**config.mk**
```make
export PLATFORM = ihp-sg13g2
export DESIGN_NAME = program_sequencer
export DESIGN_NICKNAME = d
export VERILOG_FILES = /design/src/rtl/cpu_pkg.sv /design/src/rtl/sat_counter.sv /design/src/rtl/program_sequencer.sv
export SDC_FILE = /design/constraint.sdc
export NUM_CORES = 1
export LEC_CHECK = 0
export BUFFER_PORTS_ARGS = -buffer_cell sg13g2_buf_2
export CORE_AREA = 18 18 94 97
export DETAILED_ROUTE_END_ITERATION = 8
export DIE_AREA = 0 0 112 115
export HOLD_SLACK_MARGIN = 0.03
export PLACE_DENSITY = 0.85
export REMOVE_ABC_BUFFERS = 1
export SLEW_MARGIN = 10
export SYNTH_ARGS = -nofsm -noshare
export SYNTH_HDL_FRONTEND = slang
export SYNTH_SLANG_ARGS = --single-unit
```
**constraint.sdc**
```tcl
create_clock -name clk -period 2.15 [get_ports clk]
set_clock_uncertainty 0.15 [all_clocks]
set_input_delay 0.215 -clock clk [delete_from_list [all_inputs] [get_ports clk]]
set_output_delay 0.215 -clock clk [all_outputs]
set_load 0.02 [all_outputs]
```
**src/rtl/cpu_pkg.sv**
```systemverilog
// Shared CPU definitions: opcode constants, sequencer state encoding and the
// register-write qualification helper used by the sequencer and decoder.
package cpu_pkg;

  localparam logic [3:0] OP_CCOPY  = 4'h3;
  localparam logic [3:0] OP_UNUSED = 4'hC;
  localparam logic [3:0] OP_JUMP   = 4'hD;
  localparam logic [3:0] OP_HALT   = 4'hE;
  localparam logic [3:0] OP_CHALT  = 4'hF;

  typedef enum logic [2:0] {
    ST_IDLE,
    ST_FETCH,
    ST_EXECUTE,
    ST_PAUSE,
    ST_HALTED
  } seq_state_t;

  // Whether an executing instruction may write the register file.
  // Conditional copy resolves against the live register value.
  function automatic logic op_write_enable(input logic [3:0] op, input logic cond_nz);
    logic we;
    case (op)
      OP_CCOPY:                                    we = cond_nz;
      OP_UNUSED, OP_JUMP, OP_HALT, OP_CHALT:       we = 1'b0;
      default:                                     we = 1'b1;
    endcase
    return we;
  endfunction

endpackage

```
**src/rtl/sat_counter.sv**
```systemverilog
// Saturating up-counter with synchronous clear; clear wins over enable.
module sat_counter #(
  parameter int unsigned CNT_WIDTH = 16
) (
  input  logic                 clk,
  input  logic                 rst,
  input  logic                 clear,
  input  logic                 enable,
  output logic [CNT_WIDTH-1:0] count
);

  logic [CNT_WIDTH-1:0] count_q;
  logic [CNT_WIDTH-1:0] count_d;

  // Next count: clear, else increment until all-ones then hold.
  always_comb begin
    count_d = count_q;
    if (clear) begin
      count_d = '0;
    end else if (enable && (count_q != '1)) begin
      count_d = count_q + 1'b1;
    end
  end

  // Count register.
  always_ff @(posedge clk or posedge rst) begin
    if (rst) begin
      count_q <= '0;
    end else begin
      count_q <= count_d;
    end
  end

  assign count = count_q;

endmodule

```
**src/rtl/program_sequencer.sv**
```systemverilog
// Execution controller: owns the PC and the fetch/execute FSM, resolves
// jump/halt/conditional-halt and gates the register-file write strobe.
module program_sequencer
  import cpu_pkg::*;
#(
  parameter int unsigned ADDR_WIDTH  = 8,
  parameter int unsigned INSTR_WIDTH = 16,
  parameter int unsigned CNT_WIDTH   = 16
) (
  input  logic                   clk,
  input  logic                   rst,
  input  logic                   start,
  input  logic                   stop,
  input  logic                   stepMode,
  input  logic                   stepReq,
  input  logic [INSTR_WIDTH-1:0] instruction,
  input  logic [7:0]             condData,
  output logic [ADDR_WIDTH-1:0]  instrAddress,
  output logic                   execStrobe,
  output logic                   regWriteGate,
  output logic                   running,
  output logic                   halted,
  output logic                   paused,
  output logic [CNT_WIDTH-1:0]   retiredCount
);

  seq_state_t            state_q, state_d;
  logic [ADDR_WIDTH-1:0] pc_q, pc_d;
  logic                  stop_seen_q, stop_seen_d;
  logic                  exec_q, exec_d;
  logic                  running_q, running_d;
  logic                  halted_q, halted_d;
  logic                  paused_q, paused_d;
  logic                  cnt_clear;
  logic                  do_halt;

  logic [3:0] opcode;
  logic       cond_nz;
  logic       unused_instr_bits;

  assign opcode            = instruction[15:12];
  assign cond_nz           = |condData;
  assign unused_instr_bits = ^instruction[11:8];

  // Next-state, next-PC and registered status flags.
  always_comb begin
    state_d     = state_q;
    pc_d        = pc_q;
    stop_seen_d = 1'b0;
    cnt_clear   = 1'b0;
    do_halt     = 1'b0;
    case (state_q)
      ST_IDLE: begin
        if (start && !stop) begin
          state_d   = ST_FETCH;
          pc_d      = '0;
          cnt_clear = 1'b1;
        end
      end
      ST_FETCH: begin
        state_d     = ST_EXECUTE;
        stop_seen_d = stop;
      end
      ST_EXECUTE: begin
        case (opcode)
          OP_JUMP:  pc_d = ADDR_WIDTH'(instruction[7:0]);
          OP_HALT:  do_halt = 1'b1;
          OP_CHALT: begin
            if (cond_nz) do_halt = 1'b1;
            else         pc_d = pc_q + 1'b1;
          end
          default:  pc_d = pc_q + 1'b1;
        endcase
        // A stop seen during FETCH is remembered so the instruction completes first.
        if (do_halt)                   state_d = ST_HALTED;
        else if (stop || stop_seen_q)  state_d = ST_IDLE;
        else if (stepMode)             state_d = ST_PAUSE;
        else                           state_d = ST_FETCH;
      end
      ST_PAUSE: begin
        if (stop)                          state_d = ST_IDLE;
        else if (stepReq || !stepMode)     state_d = ST_FETCH;
      end
      ST_HALTED: begin
        if (start) begin
          state_d   = ST_FETCH;
          pc_d      = '0;
          cnt_clear = 1'b1;
        end
      end
      default: state_d = ST_IDLE;
    endcase
    exec_d    = (state_d == ST_EXECUTE);
    running_d = (state_d == ST_FETCH) || (state_d == ST_EXECUTE) || (state_d == ST_PAUSE);
    halted_d  = (state_d == ST_HALTED);
    paused_d  = (state_d == ST_PAUSE);
  end

  // FSM state, PC and registered outputs.
  always_ff @(posedge clk or posedge rst) begin
    if (rst) begin
      state_q     <= ST_IDLE;
      pc_q        <= '0;
      stop_seen_q <= 1'b0;
      exec_q      <= 1'b0;
      running_q   <= 1'b0;
      halted_q    <= 1'b0;
      paused_q    <= 1'b0;
    end else begin
      state_q     <= state_d;
      pc_q        <= pc_d;
      stop_seen_q <= stop_seen_d;
      exec_q      <= exec_d;
      running_q   <= running_d;
      halted_q    <= halted_d;
      paused_q    <= paused_d;
    end
  end

  sat_counter #(
    .CNT_WIDTH(CNT_WIDTH)
  ) u_retired (
    .clk    (clk),
    .rst    (rst),
    .clear  (cnt_clear),
    .enable (exec_q),
    .count  (retiredCount)
  );

  assign instrAddress = pc_q;
  assign execStrobe   = exec_q;
  // Instruction data is only valid in EXECUTE, so the gate is qualified there.
  assign regWriteGate = exec_q && op_write_enable(opcode, cond_nz);
  assign running      = running_q;
  assign halted       = halted_q;
  assign paused       = paused_q;

endmodule

```
==> flow_summary.yaml, run 1 <==
run_status:
  outcome: "finished clean"
drt:
  drt-total-wl_mm: 6.15
  vias: 1622
  viasPerCell: 5.90
  drc: 0
  firstDrtPassIters: 4
  wl_per_cell_um: 22.4
  drtIter0Drc: 54
  ant_nets: 0
yosys:
  avgSynthCellArea_sq_um: 15.2
  yosys.area.top_type_share_pct: 48.4
  synthMuxAreaShare_pct: 0.578
  synth.cell_area_sq_um: 3140
  synth-compound-area-share_pct: 10.7
  synth_xor_area_share_pct: 2.78
  yosys_warnings: 1
  synth_area_leaders: "dfrbpq_1 48%, nor3_1 6.7%, nor2_1 5.3%"
  yosysUniqueCellTypes: 29
  seq_area_frac_synth_pct: 48.4
  syn_inst: 206
  yosys_register_bits: 31
  synth_comb_area_leader: "simple AND/OR/NAND/NOR gates"
  yosys.area.top_type: "dfrbpq_1"
  yosys.area_share.simple_pct: 33.4
  synth_flop_cell: "dfrbpq_1"
clock_tree:
  path_clk_slew_ns: 0.04
  htreeDepth: 3
  cts_tree: "done"
  post_cts_resized: 0
  cts-root-buf: "buf_4"
  insertion_delay_ns: 0.21
  cts_setup_buffers: 0
  cts-hold-fix-buffers: 1
  cts_num_sinks: 31
  cts_buffers: 9
  clock_path_buffers: 2
global_route:
  grtUsagemetal3_pct: 11.0
  grtUsagemetal2_pct: 17.7
  track_usage_pct: 6.95
  busiest_layer: "Metal2"
  grt_pass1_vias: 1605
  grt_pass1_wl_mm: 9.78
  antenna_found_initial: 0
  grt_max_degree: 9
  grt_remaining_overflow: 0
  grtUsagemetal4_pct: 0
critical_path:
  critPathCaptureType: "flop"
  critPathLaunchType: "input pin"
  cp_max_fo: 8
  crit_type: "in2reg"
  crit_required_ns: 2.08
  arrival_ns: 1.47
sta:
  maxSlewViolCount: 0
  drv_fanout: 0
  relSlewSlack_pct: 78.8
  final.setup.worst_slack_ns: 0.609
  tns_ns: 0
  max_freq_mhz: 649
  layout_min_cycle_time_ns: 1.54
  setup-violations-final: 0
  rsz0062_at_grt: "false"
  hold_viol_final: 0
  worst_slew_pin_slew_ns: 0.532
  min_period_over_period_pct: 71.7
final_layout:
  layout-drive-gt1-share_pct: 25.1
  nNetsFinal: 306
  diodes: 0
  areaGrowthSynthToFinish_pct: 21.3
power_and_ir_drop:
  p_per_area_nw_per_um2: 431
  ir_worst_vdd_mv: 2.08
  fin_total_pwr_mw: 1.64
  leakagePower_nw: 136
placed_design:
  hpwl_mm: 4.79
  place_congestion: 0.558
  place_ws_ns: 0.727
  portBuffers: 54
floorplan:
  die_y_um: 115
  die_w_um: 112
  die_area_sq_um: 12900
  start_util_pct: 55.1
  row_count: 20
  n_tap_cell: 0
  num_io_pins: 59
  core-area_sq_um: 5700
min_path:
  holdCritPathClass: "in2reg"
run:
  maxCapViolCount: 0
==> report_power, final <==
group          switching, mW  internal [mW]  total (mW)
clock                  0.132          0.154       0.286
combinational          0.207          0.138       0.345
sequential            0.0849          0.924        1.01
==> synth_stat cells, types with 2 or more instances <==
library cell,instances
nor2_1,23
nor4_1,6
xnor2_1,5
nand2b_1,7
o21ai_1,15
and2_1,5
nand4_1,6
nor2b_1,5
inv_1,18
a22oi_1,2
nand3_1,9
nor3_1,23
and4_1,5
a21oi_1,15
nor4_2,3
buf_1,3
dfrbpq_1,31
a221oi_1,2
nand2_1,13
==> critical path, cell delays in order <==
cell	delay [ns]
dlygate4sd3_1	0.34
buf_2	0.10
nor2b_1	0.14
nor4_2	0.09
a221oi_1	0.37
a21oi_1	0.11
o21ai_1	0.11
==> flip-flops by register name, indices dropped and copies added, names as in the netlist <==
| signal | count |
|---|---|
| execStrobe | 1 |
| halted | 1 |
| instrAddress | 8 |
| paused | 1 |
| running | 1 |
| state_q | 2 |
| stop_seen_q | 1 |
| u_retired.count | 16 |
==> metrics by stage <==
stage / hold slack (ns) / utilization [%] / cells / instance area (sq um)
2_1_floorplan: 0.152 / - / 202 / 3110
3_3_place_gp: 0.157 / 64.1 / 264 / 3650
3_5_place_dp: 0.161 / 64.1 / 264 / 3650
4_1_cts: 0.0348 / 66.8 / 275 / 3810
5_1_grt: 0.0320 / 66.8 / 275 / 3810
6_report: 0.0501 / 66.8 / 275 / 3810
==> kinds of logic (layout without fill, tap and decap cells) <==
| kind of cell | Yosys count | count (layout) |
|---|---|---|
| AOI/OAI and AO/OA | 35 | 35 |
| muxes | 1 | 1 |
| DFF | 31 | 31 |
| xor gates and xnor gates | 6 | 6 |
| buffers and inverters | 22 | 91 |
| and+or+nand+nor | 111 | 111 |
==> placed cells by master (no fill, tap or decap) <==
cell | synthesis | final
nor2b_1 | 5 | 5
nor3_2 | 1 | 1
or2_1 | 1 | 1
buf_2 | 1 | 54
dlygate4sd3_1 | 0 | 1
nor2b_2 | 1 | 1
nand3b_1 | 1 | 1
nand3_1 | 9 | 9
and4_1 | 5 | 5
a22oi_1 | 2 | 2
nor3_1 | 23 | 23
nor4_1 | 6 | 6
xnor2_1 | 5 | 5
nor4_2 | 3 | 3
nor2_1 | 23 | 23
nor2_2 | 1 | 1
nand2b_1 | 7 | 7
dfrbpq_1 | 31 | 31
mux2_1 | 1 | 1
and2_1 | 5 | 5
buf_4 | 0 | 9
o21ai_1 | 15 | 15
buf_1 | 3 | 8
a221oi_1 | 2 | 2
xor2_1 | 1 | 1
inv_1 | 18 | 19
nand4_1 | 6 | 6
nand2_1 | 13 | 13
and3_1 | 1 | 1
a21o_1 | 1 | 1
a21oi_1 | 15 | 15
==> area by class of cell <==
cell class | instances | area (sq um)
Clock buffer | 9 | 131
Clock inverter | 1 | 5.44
Fill cell | 295 | 1890
Inverter | 18 | 98.0
Multi-Input combinational cell | 153 | 1490
Sequential cell | 31 | 1520
Timing Repair Buffer | 63 | 564
==> worst paths after layout <==
kind | end | slack [ns] | from | cells past startpoint
setup / recovery | instrAddress[6] | 0.61 | stop | 7
min in group asynchronous | state_q[0] | 0.17 | rst | 2
hold reg to reg | instrAddress[3] | 0.18 | instrAddress[3] | 2
hold / removal | paused | 0.05 | stepMode | 3
max in group asynchronous | u_retired.count[11] | 1.18 | rst | 4
setup reg to reg | u_retired.count[14] | 0.69 | u_retired.count[6] | 5
==> metal layers <==
layer	part of all wire [%]	vias to the layer above	routed length, um
Metal2	52	713	3180
Metal3	46	23	2860
Metal1	-	886	-
Metal5	0	-	0
Metal4	1.8	0	110
No activity file was read; power rests on OpenSTA's default activity.
==> run 2: changes to the inputs <==
Settings changed: CORE_AREA 18 18 94 97 to 18 18 97 100, DIE_AREA 0 0 112 115 to 0 0 115 118, PLACE_DENSITY 0.85 to 0.8.
Clock period 2.15 ns to 1.6 ns, I/O delays scaled along.
==> flow_summary.yaml, run 2 (same netlist as run 1, synthesis figures left out) <==
final_layout:
  layout_commonest_cell: "buf_2"
  final_cell_mix: "56 x buf_2, 31 x dfrbpq_1, 23 x nor2_1, 23 x nor3_1, 19 x inv_1"
  fin_cells: 285
  layout-drive-gt1-share_pct: 24.9
  diodes: 0
  largest_reg_flops: 16
  areaGrowthSynthToFinish_pct: 25.2
  nNetsFinal: 316
  fin_util_pct: 62.9
drt:
  viasPerCell: 5.89
  firstDrtPassIters: 4
  drtIter0Drc: 86
  wl_per_cell_um: 22.3
  vias: 1680
  drc: 0
  ant_nets: 0
  drt-total-wl_mm: 6.35
critical_path:
  critPathLaunchType: "input pin"
  reg2reg_to: "u_retired.count[1]"
  r2r-start: "u_retired.count[6]"
  crit_type: "in2reg"
  cp_max_fo: 7
  arrival_ns: 1.40
  r2r_setup_slack_ns: 0.19
  worstRegToRegCells: 5
  critPathCaptureType: "flop"
  crit_required_ns: 1.55
clock_tree:
  insertion_delay_ns: 0.22
  cts_num_sinks: 31
  cts_tree: "done"
  htreeDepth: 3
  path_clk_slew_ns: 0.04
  cts_setup_buffers: 0
  clock_path_buffers: 2
  cts_buffers: 9
  cts-root-buf: "buf_4"
sta:
  rsz0062_at_grt: "false"
  final.setup.worst_slack_ns: 0.148
  worst_slew_pin_slew_ns: 0.248
  drv_fanout: 0
  max_freq_mhz: 689
  relSlewSlack_pct: 90.1
  setup-violations-final: 0
  maxSlewViolCount: 0
  tns_ns: 0
  hold_viol_final: 0
  layout_min_cycle_time_ns: 1.45
  min_period_over_period_pct: 90.8
global_route:
  grt_max_degree: 9
  antenna_found_initial: 0
  grt_pass1_vias: 1604
  grt_pass1_wl_mm: 10.1
  grt_remaining_overflow: 0
  track_usage_pct: 6.67
floorplan:
  die_y_um: 118
  die_area_sq_um: 13600
  row_count: 21
  n_tap_cell: 0
  die_w_um: 115
  core-area_sq_um: 6250
  start_util_pct: 50.2
  num_io_pins: 59
power_and_ir_drop:
  fin_total_pwr_mw: 2.22
  ir_worst_vdd_mv: 6.42
  p_per_area_nw_per_um2: 565
  leakagePower_nw: 168
min_path:
  whs_path_depth: 4
  hp-start: "stepReq"
  holdCritPathClass: "in2reg"
  min_to: "paused"
placed_design:
  hpwl_mm: 4.87
  dp_cells: 269
  portBuffers: 54
  place_congestion: 0.609
  place_ws_ns: 0.214
run:
  maxCapViolCount: 0
run_status:
  outcome: "finished clean"
==> run 2: layout make-up <==
type / count / area, sq um
inverters: 18 / 98.0
clock buffers: 9 / 131
repair buffers: 73 / 686
multi-input cells: 153 / 1490
clock inverters: 1 / 5.44
fillers: 319 / 2320
flip-flops and latches: 31 / 1520
==> run 2: critical path, stage by stage <==
cell	delay, ns
dlygate4sd3_1	0.36
buf_2	0.10
nor2b_1	0.09
nor4_2	0.11
buf_2	0.15
buf_1	0.17
buf_1	0.18
nor3_1	0.08
==> run 2: power by group <==
group / total [mW] / switching, mW / internal, mW
Combinational: 0.484 / 0.287 / 0.197
Clock: 0.379 / 0.172 / 0.207
Sequential: 1.36 / 0.115 / 1.24
Total: 2.22 / 0.573 / 1.65
==> run 2: metrics by stage <==
step / cell area (sq um) / hold WS, ns
3_3_place_gp: 3690 / 0.159
3_5_place_dp: 3690 / 0.162
4_1_cts: 3930 / 0.0353
2_1_floorplan: 3110 / 0.0965
5_1_grt: 3930 / 0.0443
6_report: 3930 / 0.0482
==> run 2: layer usage <==
metal	vias up	GRT usage (%)	routed length (um)
Metal5	-	0	0
Metal4	0	0.170	125
Metal3	26	10.9	2990
Metal2	746	16.1	3230
Metal1	908	-	-
==> run 2: how the worst max path moves through the flow <==
stage	from	endpoint	slack, ns	depth (start not counted)
final	stop	u_retired.count[4]	0.15	8
after global routing	stop	u_retired.count[4]	0.06	8
after CTS	stop	u_retired.count[4]	0.11	8
after detailed placement	u_retired.count[6]	u_retired.count[1]	0.21	5
after global placement	u_retired.count[6]	u_retired.count[13]	0.25	5
after floorplan	halted	instrAddress[1]	0.12	5
==> run 2: repair_timing <==
item                                   4_1_cts  5_1_grt
gates resized for setup                      0        1
setup endpoints to repair                    0        1
hold buffers                                 6        0
endpoints found under the hold margin        6        0
